## src/rtl/shift_seq_pkg.sv

```systemverilog
// Shared encodings for the shift-register sequencer: operation modes and FSM states.
package shift_seq_pkg;

    localparam logic [1:0] MODE_SHL = 2'b00;
    localparam logic [1:0] MODE_SHR = 2'b01;
    localparam logic [1:0] MODE_ROL = 2'b10;
    localparam logic [1:0] MODE_ROR = 2'b11;

    localparam logic [1:0] ST_IDLE  = 2'd0;
    localparam logic [1:0] ST_SHIFT = 2'd1;
    localparam logic [1:0] ST_DONE  = 2'd2;

    // Left-moving modes emit the MSB, right-moving modes emit the LSB.
    function automatic logic mode_is_left(input logic [1:0] m);
        return (m == MODE_SHL) || (m == MODE_ROL);
    endfunction

endpackage

```

## src/rtl/shift_reg_core.sv

```systemverilog
// WIDTH-bit register built from per-bit DFF stages with async active-low clear.
// Provides the post-shift value so the controller can capture the final result.
module shift_reg_core
    import shift_seq_pkg::*;
#(
    parameter int WIDTH = 4
) (
    input  logic             clk,
    input  logic             rst_n,
    input  logic             load,
    input  logic [WIDTH-1:0] load_data,
    input  logic             shift,
    input  logic [1:0]       mode,
    input  logic             ser_in,
    output logic [WIDTH-1:0] q,
    output logic [WIDTH-1:0] q_next,
    output logic             ser_out
);

    logic [WIDTH-1:0] q_q;
    logic [WIDTH-1:0] q_d;
    logic [WIDTH-1:0] shifted;

    always_comb begin
        shifted = q_q;
        unique case (mode)
            MODE_SHL: shifted = {q_q[WIDTH-2:0], ser_in};
            MODE_SHR: shifted = {ser_in, q_q[WIDTH-1:1]};
            MODE_ROL: shifted = {q_q[WIDTH-2:0], q_q[WIDTH-1]};
            MODE_ROR: shifted = {q_q[0], q_q[WIDTH-1:1]};
            default:  shifted = q_q;
        endcase
    end

    always_comb begin
        q_d = q_q;
        if (load) begin
            q_d = load_data;
        end else if (shift) begin
            q_d = shifted;
        end
    end

    for (genvar i = 0; i < WIDTH; i++) begin : g_stage
        always_ff @(posedge clk or negedge rst_n) begin
            if (!rst_n) begin
                q_q[i] <= 1'b0;
            end else begin
                q_q[i] <= q_d[i];
            end
        end
    end

    assign q       = q_q;
    assign q_next  = shifted;
    assign ser_out = mode_is_left(mode) ? q_q[WIDTH-1] : q_q[0];

endmodule

```

## src/rtl/shift_seq_ctrl.sv

```systemverilog
// Sequencer: accepts a word, runs WIDTH shift/rotate steps at one step per DIV
// cycles, then holds the result until the consumer accepts it.
module shift_seq_ctrl
    import shift_seq_pkg::*;
#(
    parameter int WIDTH = 4,
    parameter int DIV   = 1
) (
    input  logic             clk,
    input  logic             reset,
    input  logic             start_valid,
    output logic             start_ready,
    input  logic [WIDTH-1:0] din,
    input  logic [1:0]       mode,
    input  logic             ser_in,
    output logic             ser_out,
    output logic             shift_en,
    output logic [WIDTH-1:0] q,
    output logic             busy,
    output logic [WIDTH-1:0] dout,
    output logic             dout_valid,
    input  logic             dout_ready,
    output logic [1:0]       dbg_state
);

    // Handshakes: a transfer happens on a rising edge where valid and ready are
    // both high; valid never depends on ready, and dout_valid holds until taken.

    localparam int DCW = $clog2(DIV + 1);
    localparam int SCW = $clog2(WIDTH + 1);

    logic [1:0]       state_q, state_d;
    logic [1:0]       mode_q, mode_d;
    logic [DCW-1:0]   div_cnt_q, div_cnt_d;
    logic [SCW-1:0]   step_cnt_q, step_cnt_d;
    logic [WIDTH-1:0] dout_q, dout_d;

    logic             start_fire;
    logic             last_step;
    logic [WIDTH-1:0] core_q_next;
    logic             core_ser_out;

    assign start_fire = start_valid && (state_q == ST_IDLE);
    assign shift_en   = (state_q == ST_SHIFT) && (div_cnt_q == DCW'(DIV - 1));
    assign last_step  = shift_en && (step_cnt_q == SCW'(WIDTH - 1));

    always_comb begin
        state_d    = state_q;
        mode_d     = mode_q;
        div_cnt_d  = div_cnt_q;
        step_cnt_d = step_cnt_q;
        dout_d     = dout_q;
        unique case (state_q)
            ST_IDLE: begin
                if (start_valid) begin
                    state_d    = ST_SHIFT;
                    mode_d     = mode;
                    div_cnt_d  = '0;
                    step_cnt_d = '0;
                end
            end
            ST_SHIFT: begin
                if (shift_en) begin
                    div_cnt_d  = '0;
                    step_cnt_d = step_cnt_q + 1'b1;
                    if (last_step) begin
                        state_d = ST_DONE;
                        dout_d  = core_q_next;
                    end
                end else begin
                    div_cnt_d = div_cnt_q + 1'b1;
                end
            end
            ST_DONE: begin
                if (dout_ready) begin
                    state_d = ST_IDLE;
                end
            end
            default: state_d = ST_IDLE;
        endcase
    end

    always_ff @(posedge clk or negedge reset) begin
        if (!reset) begin
            state_q    <= ST_IDLE;
            mode_q     <= MODE_SHL;
            div_cnt_q  <= '0;
            step_cnt_q <= '0;
            dout_q     <= '0;
        end else begin
            state_q    <= state_d;
            mode_q     <= mode_d;
            div_cnt_q  <= div_cnt_d;
            step_cnt_q <= step_cnt_d;
            dout_q     <= dout_d;
        end
    end

    shift_reg_core #(.WIDTH(WIDTH)) u_core (
        .clk       (clk),
        .rst_n     (reset),
        .load      (start_fire),
        .load_data (din),
        .shift     (shift_en),
        .mode      (mode_q),
        .ser_in    (ser_in),
        .q         (q),
        .q_next    (core_q_next),
        .ser_out   (core_ser_out)
    );

    assign start_ready = (state_q == ST_IDLE);
    assign busy        = (state_q == ST_SHIFT) || (state_q == ST_DONE);
    assign dout_valid  = (state_q == ST_DONE);
    assign dout        = dout_q;
    assign ser_out     = (state_q == ST_SHIFT) ? core_ser_out : 1'b0;
    assign dbg_state   = state_q;

endmodule

```

## config.mk

```make
export PLATFORM = ihp-sg13g2
export DESIGN_NAME = shift_seq_ctrl
export DESIGN_NICKNAME = d
export VERILOG_FILES = /design/src/rtl/shift_seq_pkg.sv /design/src/rtl/shift_reg_core.sv /design/src/rtl/shift_seq_ctrl.sv
export SDC_FILE = /design/constraint.sdc
export NUM_CORES = 1
export LEC_CHECK = 0
export BUFFER_PORTS_ARGS = -buffer_cell sg13g2_buf_1
export CAP_MARGIN = 20
export CORE_AREA = 20 20 83 86
export CTS_CLUSTER_DIAMETER = 80
export CTS_CLUSTER_SIZE = 6
export DETAILED_ROUTE_END_ITERATION = 10
export DIE_AREA = 0 0 103 106
export SYNTH_ARGS = -nofsm -noshare
export SYNTH_HDL_FRONTEND = slang
export SYNTH_HIERARCHICAL = 1
export SYNTH_SLANG_ARGS = --single-unit
export TNS_END_PERCENT = 10
```

## constraint.sdc

```tcl
create_clock -name clk -period 1.1 [get_ports clk]
set_input_delay 0.055 -clock clk [delete_from_list [all_inputs] [get_ports clk]]
set_output_delay 0.055 -clock clk [all_outputs]
set_load 0.03 [all_outputs]
```

==> key figures, run 1 <==
Critical path
  – R2r setup slk: 170 ps
  – CP max-delay cell: dfrbpq_1
  – Critical Path Max Stage Delay: 210 ps
  – Crit path to: ser_out
  – Worst Path Buf+Inv: 3
  – Reg2reg end: u_core/q[1]$_DFFE_PN0P_
  – Worst Setup End Kind: primary output
  – CP required: 1040 ps
  – Crit Path Max Fanout: 7
  – CP startpoint: dbg_state[1]$_DFFE_PN0P_
  – FF-to-FF path depth: 6
  – Type of the worst setup path: flip-flop to primary output
  – Critical path depth: 5
  – Reg2reg start: dbg_state[0]$_DFFE_PN0P_
  – Worst path cell trace: nand2b_2, inv_2, buf_4, and2_1, buf_2
  – CP Data Arrival Time: 920 ps
  – Critical path startpoint category: flip-flop
  – Top delay family on crit path: buffers and inverters

Yosys
  – Post-Syn Area per Cell: 18.49 um^2
  – Register bit total from synthesis: 15
  – Mapped Area: 1442 um^2
  – Post-Syn Nets: 89
  – Mux cell area share after synthesis: 15.47%
  – Main combinational cell family by area after synthesis: simple AND/OR/NAND/NOR gates
  – Synthesized instance count: 78
  – Unique masters post-synth: 23
  – Simple-gate share of the synthesized area: 16.35%
  – Register area share after synthesis: 50.94%
  – Synth Warn #: 4
  – Compound-Gate Fraction of Synth Area: 11.57%
  – XOR/XNOR share of the synthesized area: 0%

Global routing
  – Largest net degree at the start of global routing: 9
  – All-layer global routing usage: 3.564%
  – First-pass GRT wire length: 4.132 mm
  – Antenna violations before repair: 0
  – Remaining global-route overflow: 0
  – Vias in the first global route: 664

Floorplan
  – Die ar.: 10920 um^2
  – Die Y: 106 um
  – Tap cells: 0
  – # IOs: 26
  – Initial core utilization: 38.22%
  – Die W: 103 um
  – # rows: 16
  – Core area: 3774 um^2

Timing
  – Max-fanout violation count: 0
  – Fmax: 1.030 GHz
  – RSZ-0062 raised after global routing: false
  – Worst-Margin Slew: 237.5 ps
  – Max_slew headroom: 90.53%
  – Max-slew violation count: 0
  – Sum of negative setup slack: 0 ps
  – Final min period: 971.1 ps
  – # setup viols final: 0
  – Period Utilization, post-route: 88.28%
  – Hold Slack: 37.88 ps
  – Setup Skew: 9.489 ps
  – Hold Fails Final Rpt: 0

Routing
  – WL/cell: 23.46 um
  – Detailed-route via count: 634
  – Starting DRC count in detailed routing: 49
  – Residual DRC count: 0
  – Via-to-Cell Ratio: 5.661
  – Routed WL: 2.627 mm
  – 1st-pass router iterations: 4
  – Antenna-violating nets left: 0

Outcome
  – Outcome: finished, final reports clean

Placement
  – Routability cong.: 0.5065
  – Count of input and output buffers: 25
  – Detailed placement HPWL: 2.163 mm

Pwr
  – Pwr Density: 1551 nW/um^2
  – VDD IR max: 7.180 mV
  – Pleak: 136.1 nW
  – Total power: 0.002621 W

Clock tree
  – Worst-Skew Late Latency: 180 ps
  – CTS Sinks: 15
  – Setup Fix Bufs, Post-CTS: 0
  – Hold Buf Count CTS: 0
  – CTS tree: built
  – Post-CTS sizing: 1
  – Clock buffer depth: 2
  – CTS root buf: buf_2
  – CTS Buf Count: 5
  – Worst-path clk slew: 50 ps
  – CTS HTree Levels: 2

Layout
  – Fin nets: 124
  – N_diodes: 0
  – Final Util: 44.76%
  – Layout cell share with drive strength beyond 1: 16.96%
  – Area grow syn2layout: 17.11%

Run
  – Max_cap viols: 0

Min path
  – Min-delay worst type: input pin to flip-flop
## metal layers
layer	part of all wire [%]	routed length (um)	vias to the layer above	global-route usage, %
Metal3	48	1271	2	6.090
Metal2	51	1346	285	8.506
Metal1	-	-	347	-
Metal4	0.34	9	0	0
Metal5	0	0	-	0
## layout by cell type, fill, tap and decap left out, drive strengths merged, types with 2 or more instances in the layout
master / Yosys / final
nor3: 3 / 3
nor2b: 6 / 6
buf: 2 / 35
nand2: 5 / 5
a21oi: 5 / 5
nand3b: 2 / 2
dfrbpq: 15 / 15
nor2: 4 / 4
o21ai: 8 / 8
or2: 3 / 3
inv: 8 / 9
mux2: 12 / 12
## power breakdown
group	switching (W)	internal, W	total [W]
sequential	0.000170	0.00111	0.00128
clock	0.000118	0.0000924	0.000211
combinational	0.000608	0.000520	0.00113
total	0.000896	0.00172	0.00262
## final cells by class
cell class | count | area [um^2]
repair buffers | 30 | 228.6
clock buffers | 5 | 45.36
multi-input cells | 53 | 629.6
clock inverters | 1 | 5.443
flip-flops and latches | 15 | 734.8
inverters | 8 | 45.36
fillers | 242 | 2085
## Yosys cell counts
cell       n  share of area, %
a21o_1     1              0.88
a21oi_1    3               1.9
a21oi_2    2               2.0
a221oi_1   1               1.0
a22oi_1    1              0.75
and2_1     1              0.63
buf_4      1               1.0
buf_8      1               1.6
dfrbpq_1  15                51
inv_1      8               3.0
mux2_1     9                11
mux2_2     3               4.2
nand2_1    4               2.0
nand2_2    1              0.75
nand2b_2   1               1.0
nand3b_1   2               1.8
nor2_1     4               2.0
nor2b_1    6               3.8
nor3_1     2               1.3
nor3_2     1               1.1
o21ai_1    8               5.0
or2_1      2               1.3
or2_2      1              0.75
## through the flow
step | instance area [um^2] | instances | setup WS, ps
6_report | 1689 | 112 | 128.9
5_1_grt | 1689 | 112 | 33.44
4_1_cts | 1680 | 112 | 19.99
3_5_place_dp | 1628 | 106 | 170.9
3_3_place_gp | 1628 | 106 | 203.0
2_1_floorplan | 1446 | 78 | 21.95
## how the worst min path moves through the flow
| stage | depth (start not counted) | startpoint | endpoint | slack, ps |
|---|---|---|---|---|
| 3_3_place_gp | 3 | din[1] | u_core/q[1]$_DFFE_PN0P_ | 220 |
| 4_1_cts | 3 | din[1] | u_core/q[1]$_DFFE_PN0P_ | 30 |
| 5_1_grt | 3 | din[1] | u_core/q[1]$_DFFE_PN0P_ | 30 |
| 2_1_floorplan | 0 | reset | dbg_state[0]$_DFFE_PN0P_ | 150 |
| 6_report | 3 | din[1] | u_core/q[1]$_DFFE_PN0P_ | 40 |
| 3_5_place_dp | 3 | din[1] | u_core/q[1]$_DFFE_PN0P_ | 220 |
## tightest hold or removal path, cell delays in order
cell,delay (ps)
buf_1,50
nand2_1,30
o21ai_1,40
## state kept, by name, summed over array words and instances (netlist names)
register / count
step_cnt_q: 3
dout: 4
mode_q: 2
dbg_state: 2
u_core/q: 4
## cells by family (layout without fill, tap and decap cells)
group	count (synthesis)	after routing
multiplexers	12	12
buffers and inverters	10	44
AND/OR/NAND/NOR	25	25
AO/OA/AOI/OAI	16	16
flip-flops	15	15
Note: power is estimated with default switching activity, not from simulation.
==> inputs of run 2 (changes only) <==
Clock period 1.1 ns to 1 ns, I/O delays scaled along.
==> run 2 against run 1 <==
Critical path depth fell by 1. Flip-flop and latch count is the same. Power is 16% higher. Largest power group unchanged. Die area unchanged. Via count rose by 6.9%. Clock skew is 2.8 ps higher. Sequential power increased by 12%. Critical path type unchanged.
==> key figures, run 2 (synthesis results as in run 1) <==
Floorplan
  – Die W: 103 um (unchanged)
  – Tap cells: 0 (unchanged)
  – Initial core utilization: 38.22% (unchanged)
  – # rows: 16 (unchanged)
  – Core area: 3774 um^2 (unchanged)
  – Die Y: 106 um (unchanged)
  – Die ar.: 10920 um^2 (unchanged)
  – # IOs: 26 (unchanged)

Critical path
  – Critical path startpoint category: flip-flop
  – Critical Path Max Stage Delay: 210 ps (about the same)
  – Worst path cell trace: buf_1, nor2b_2, or2_1, buf_2
  – CP required: 950 ps (-90 ps)
  – CP max-delay cell: dfrbpq_2
  – Worst Setup End Kind: primary output
  – CP Data Arrival Time: 890 ps (-30 ps)
  – Type of the worst setup path: flip-flop to primary output
  – Crit Path Max Fanout: 6 (-1)

Pwr
  – Pleak: 133.6 nW (-1.8%)
  – VDD IR max: 10.55 mV (+47%)
  – Pwr Density: 1713 nW/um^2 (+10%)

Placement
  – Detailed placement HPWL: 2.207 mm (+2.0%)
  – Post-Place Cells: 106 (unchanged)
  – Area after DPL: 1649 um^2 (+1.3%)
  – Routability cong.: 0.5198 (+2.6%)
  – Count of input and output buffers: 25 (unchanged)
  – Pre-CTS setup slack: 83.94 ps (-87.00 ps)

Layout
  – Area grow syn2layout: 23.27%
  – Fin nets: 128 (+3.2%)
  – Fin cells: 117 (+4.5%)
  – N_diodes: 0 (unchanged)
  – Fill cells: 226 (-6.6%)
  – Final Cell Area: 1778 um^2 (+5.3%)
  – Sequential cell area: 738.5 um^2 (+0.49%)
  – Commonest non-fill, non-tap cell in the layout: buf_1
  – Layout cell share with drive strength beyond 1: 20.51% (+3.5 points)
  – Multi-input logic area: 633.2 um^2 (+0.58%)
  – Most frequent cells in the layout: buf_1, dfrbpq_1, mux2_1, o21ai_1, inv_1

Clock tree
  – CTS Sinks: 15 (unchanged)
  – CTS tree: built
  – Worst-path clk slew: 60 ps (about the same)
  – CTS root buf: buf_2
  – Worst-Skew Late Latency: 190 ps (about the same)
  – Clock buffer depth: 2 (unchanged)
  – CTS Buf Count: 5 (unchanged)
  – CTS HTree Levels: 2 (unchanged)

Timing
  – Max-slew violation count: 0 (unchanged)
  – Max_slew headroom: 89.62% (-0.91 points)
  – Final min period: 936.0 ps
  – Setup Skew: 12.25 ps (+2.764 ps)
  – Worst-Margin Slew: 260.2 ps (+22.70 ps)
  – # setup viols final: 0 (unchanged)
  – Final worst slack: 63.96 ps (-64.90 ps)
  – Max-fanout violation count: 0 (unchanged)
  – Period Utilization, post-route: 93.60%
  – Fmax: 1.068 GHz
  – Hold Fails Final Rpt: 0 (unchanged)
  – Sum of negative setup slack: 0 ps (unchanged)

Routing
  – WL/cell: 25.21 um (+7.5%)
  – Residual DRC count: 0 (unchanged)
  – Via-to-Cell Ratio: 5.795 (+2.4%)
  – 1st-pass router iterations: 4 (unchanged)
  – Starting DRC count in detailed routing: 59 (+20%)
  – Antenna-violating nets left: 0 (unchanged)
  – Routed WL: 2.949 mm (+12%)
  – Detailed-route via count: 678 (+6.9%)

Global routing
  – First-pass GRT wire length: 4.492 mm (+8.7%)
  – GRT busiest layer: Metal2
  – Remaining global-route overflow: 0 (unchanged)
  – Metal3 usage: 6.978% (+0.89 points)
  – Antenna violations before repair: 0 (unchanged)
  – Largest net degree at the start of global routing: 9 (unchanged)
  – Vias in the first global route: 647 (-2.6%)
  – Grt Metal4 use: 0% (unchanged)
  – Grt Metal2 use: 9.333% (+0.83 points)
  – All-layer global routing usage: 3.998% (+0.43 points)

Min path
  – Min-delay worst type: input pin to flip-flop

Run
  – Max_cap viols: 0 (unchanged)

Outcome
  – Outcome: finished, final reports clean
==> run 2: stage by stage <==
stage / hold slack [ps] / power (W) / utilization, %
finish: 27.07 / 0.003046 / 47.12
global placement: 209.3 / 0.002680 / 43.70
floorplan: 145.6 / 0.002377 / -
detailed placement: 211.2 / 0.002695 / 43.70
CTS: 2.271 / 0.002980 / 45.48
global route: 14.81 / 0.003216 / 47.12
==> run 2: timing repair <==
action / 4_1_cts / 5_1_grt
resized for setup: 3 / 5
setup buffers: 0 / 3
hold buffers: 0 / 1
setup endpoints to repair: 2 / 4
hold endpoints to repair: 0 / 1
==> run 2: final timing paths <==
kind	to	slack (ps)	startpoint	cells after the start
setup / recovery	busy	60	dbg_state[1]$_DFFE_PN0P_	4
hold / removal	u_core/q[0]$_DFFE_PN0P_	30	din[0]	3
hold reg to reg	dout[1]$_DFFE_PN0P_	330	dout[1]$_DFFE_PN0P_	1
setup reg to reg	dout[2]$_DFFE_PN0P_	70	dbg_state[1]$_DFFE_PN0P_	3
min in group asynchronous	dbg_state[1]$_DFFE_PN0P_	220	reset	1
max in group asynchronous	u_core/q[1]$_DFFE_PN0P_	640	reset	2
==> run 2: worst max-delay path: cells and delay by family, from the launching register on <==
| kind | cells | cell delay (ps) |
|---|---|---|
| and+or+nand+nor | 2 | 230 |
| DFF | 1 | 210 |
| buffers and inverters | 2 | 250 |
==> run 2: final cells by class <==
class                      instances  area share [%]
clock buffer                       6           2.959
clock inverter                     1          0.3061
inverter                           8           2.857
multi-input combinational         53           35.61
sequential                        15           41.53
timing repair buffer              34           16.73
==> run 2: routing by layer <==
layer / vias to the layer above / wire, um
Metal3: 8 / 1468
Metal1: 354 / -
Metal4: 0 / 39
Metal5: - / 0
Metal2: 316 / 1441
==> run 2: power by group <==
group / internal (W) / total [W] / switching, W
combinational: 0.000641 / 0.00136 / 0.000718
sequential: 0.00123 / 0.00143 / 0.000198
clock: 0.000113 / 0.000261 / 0.000148
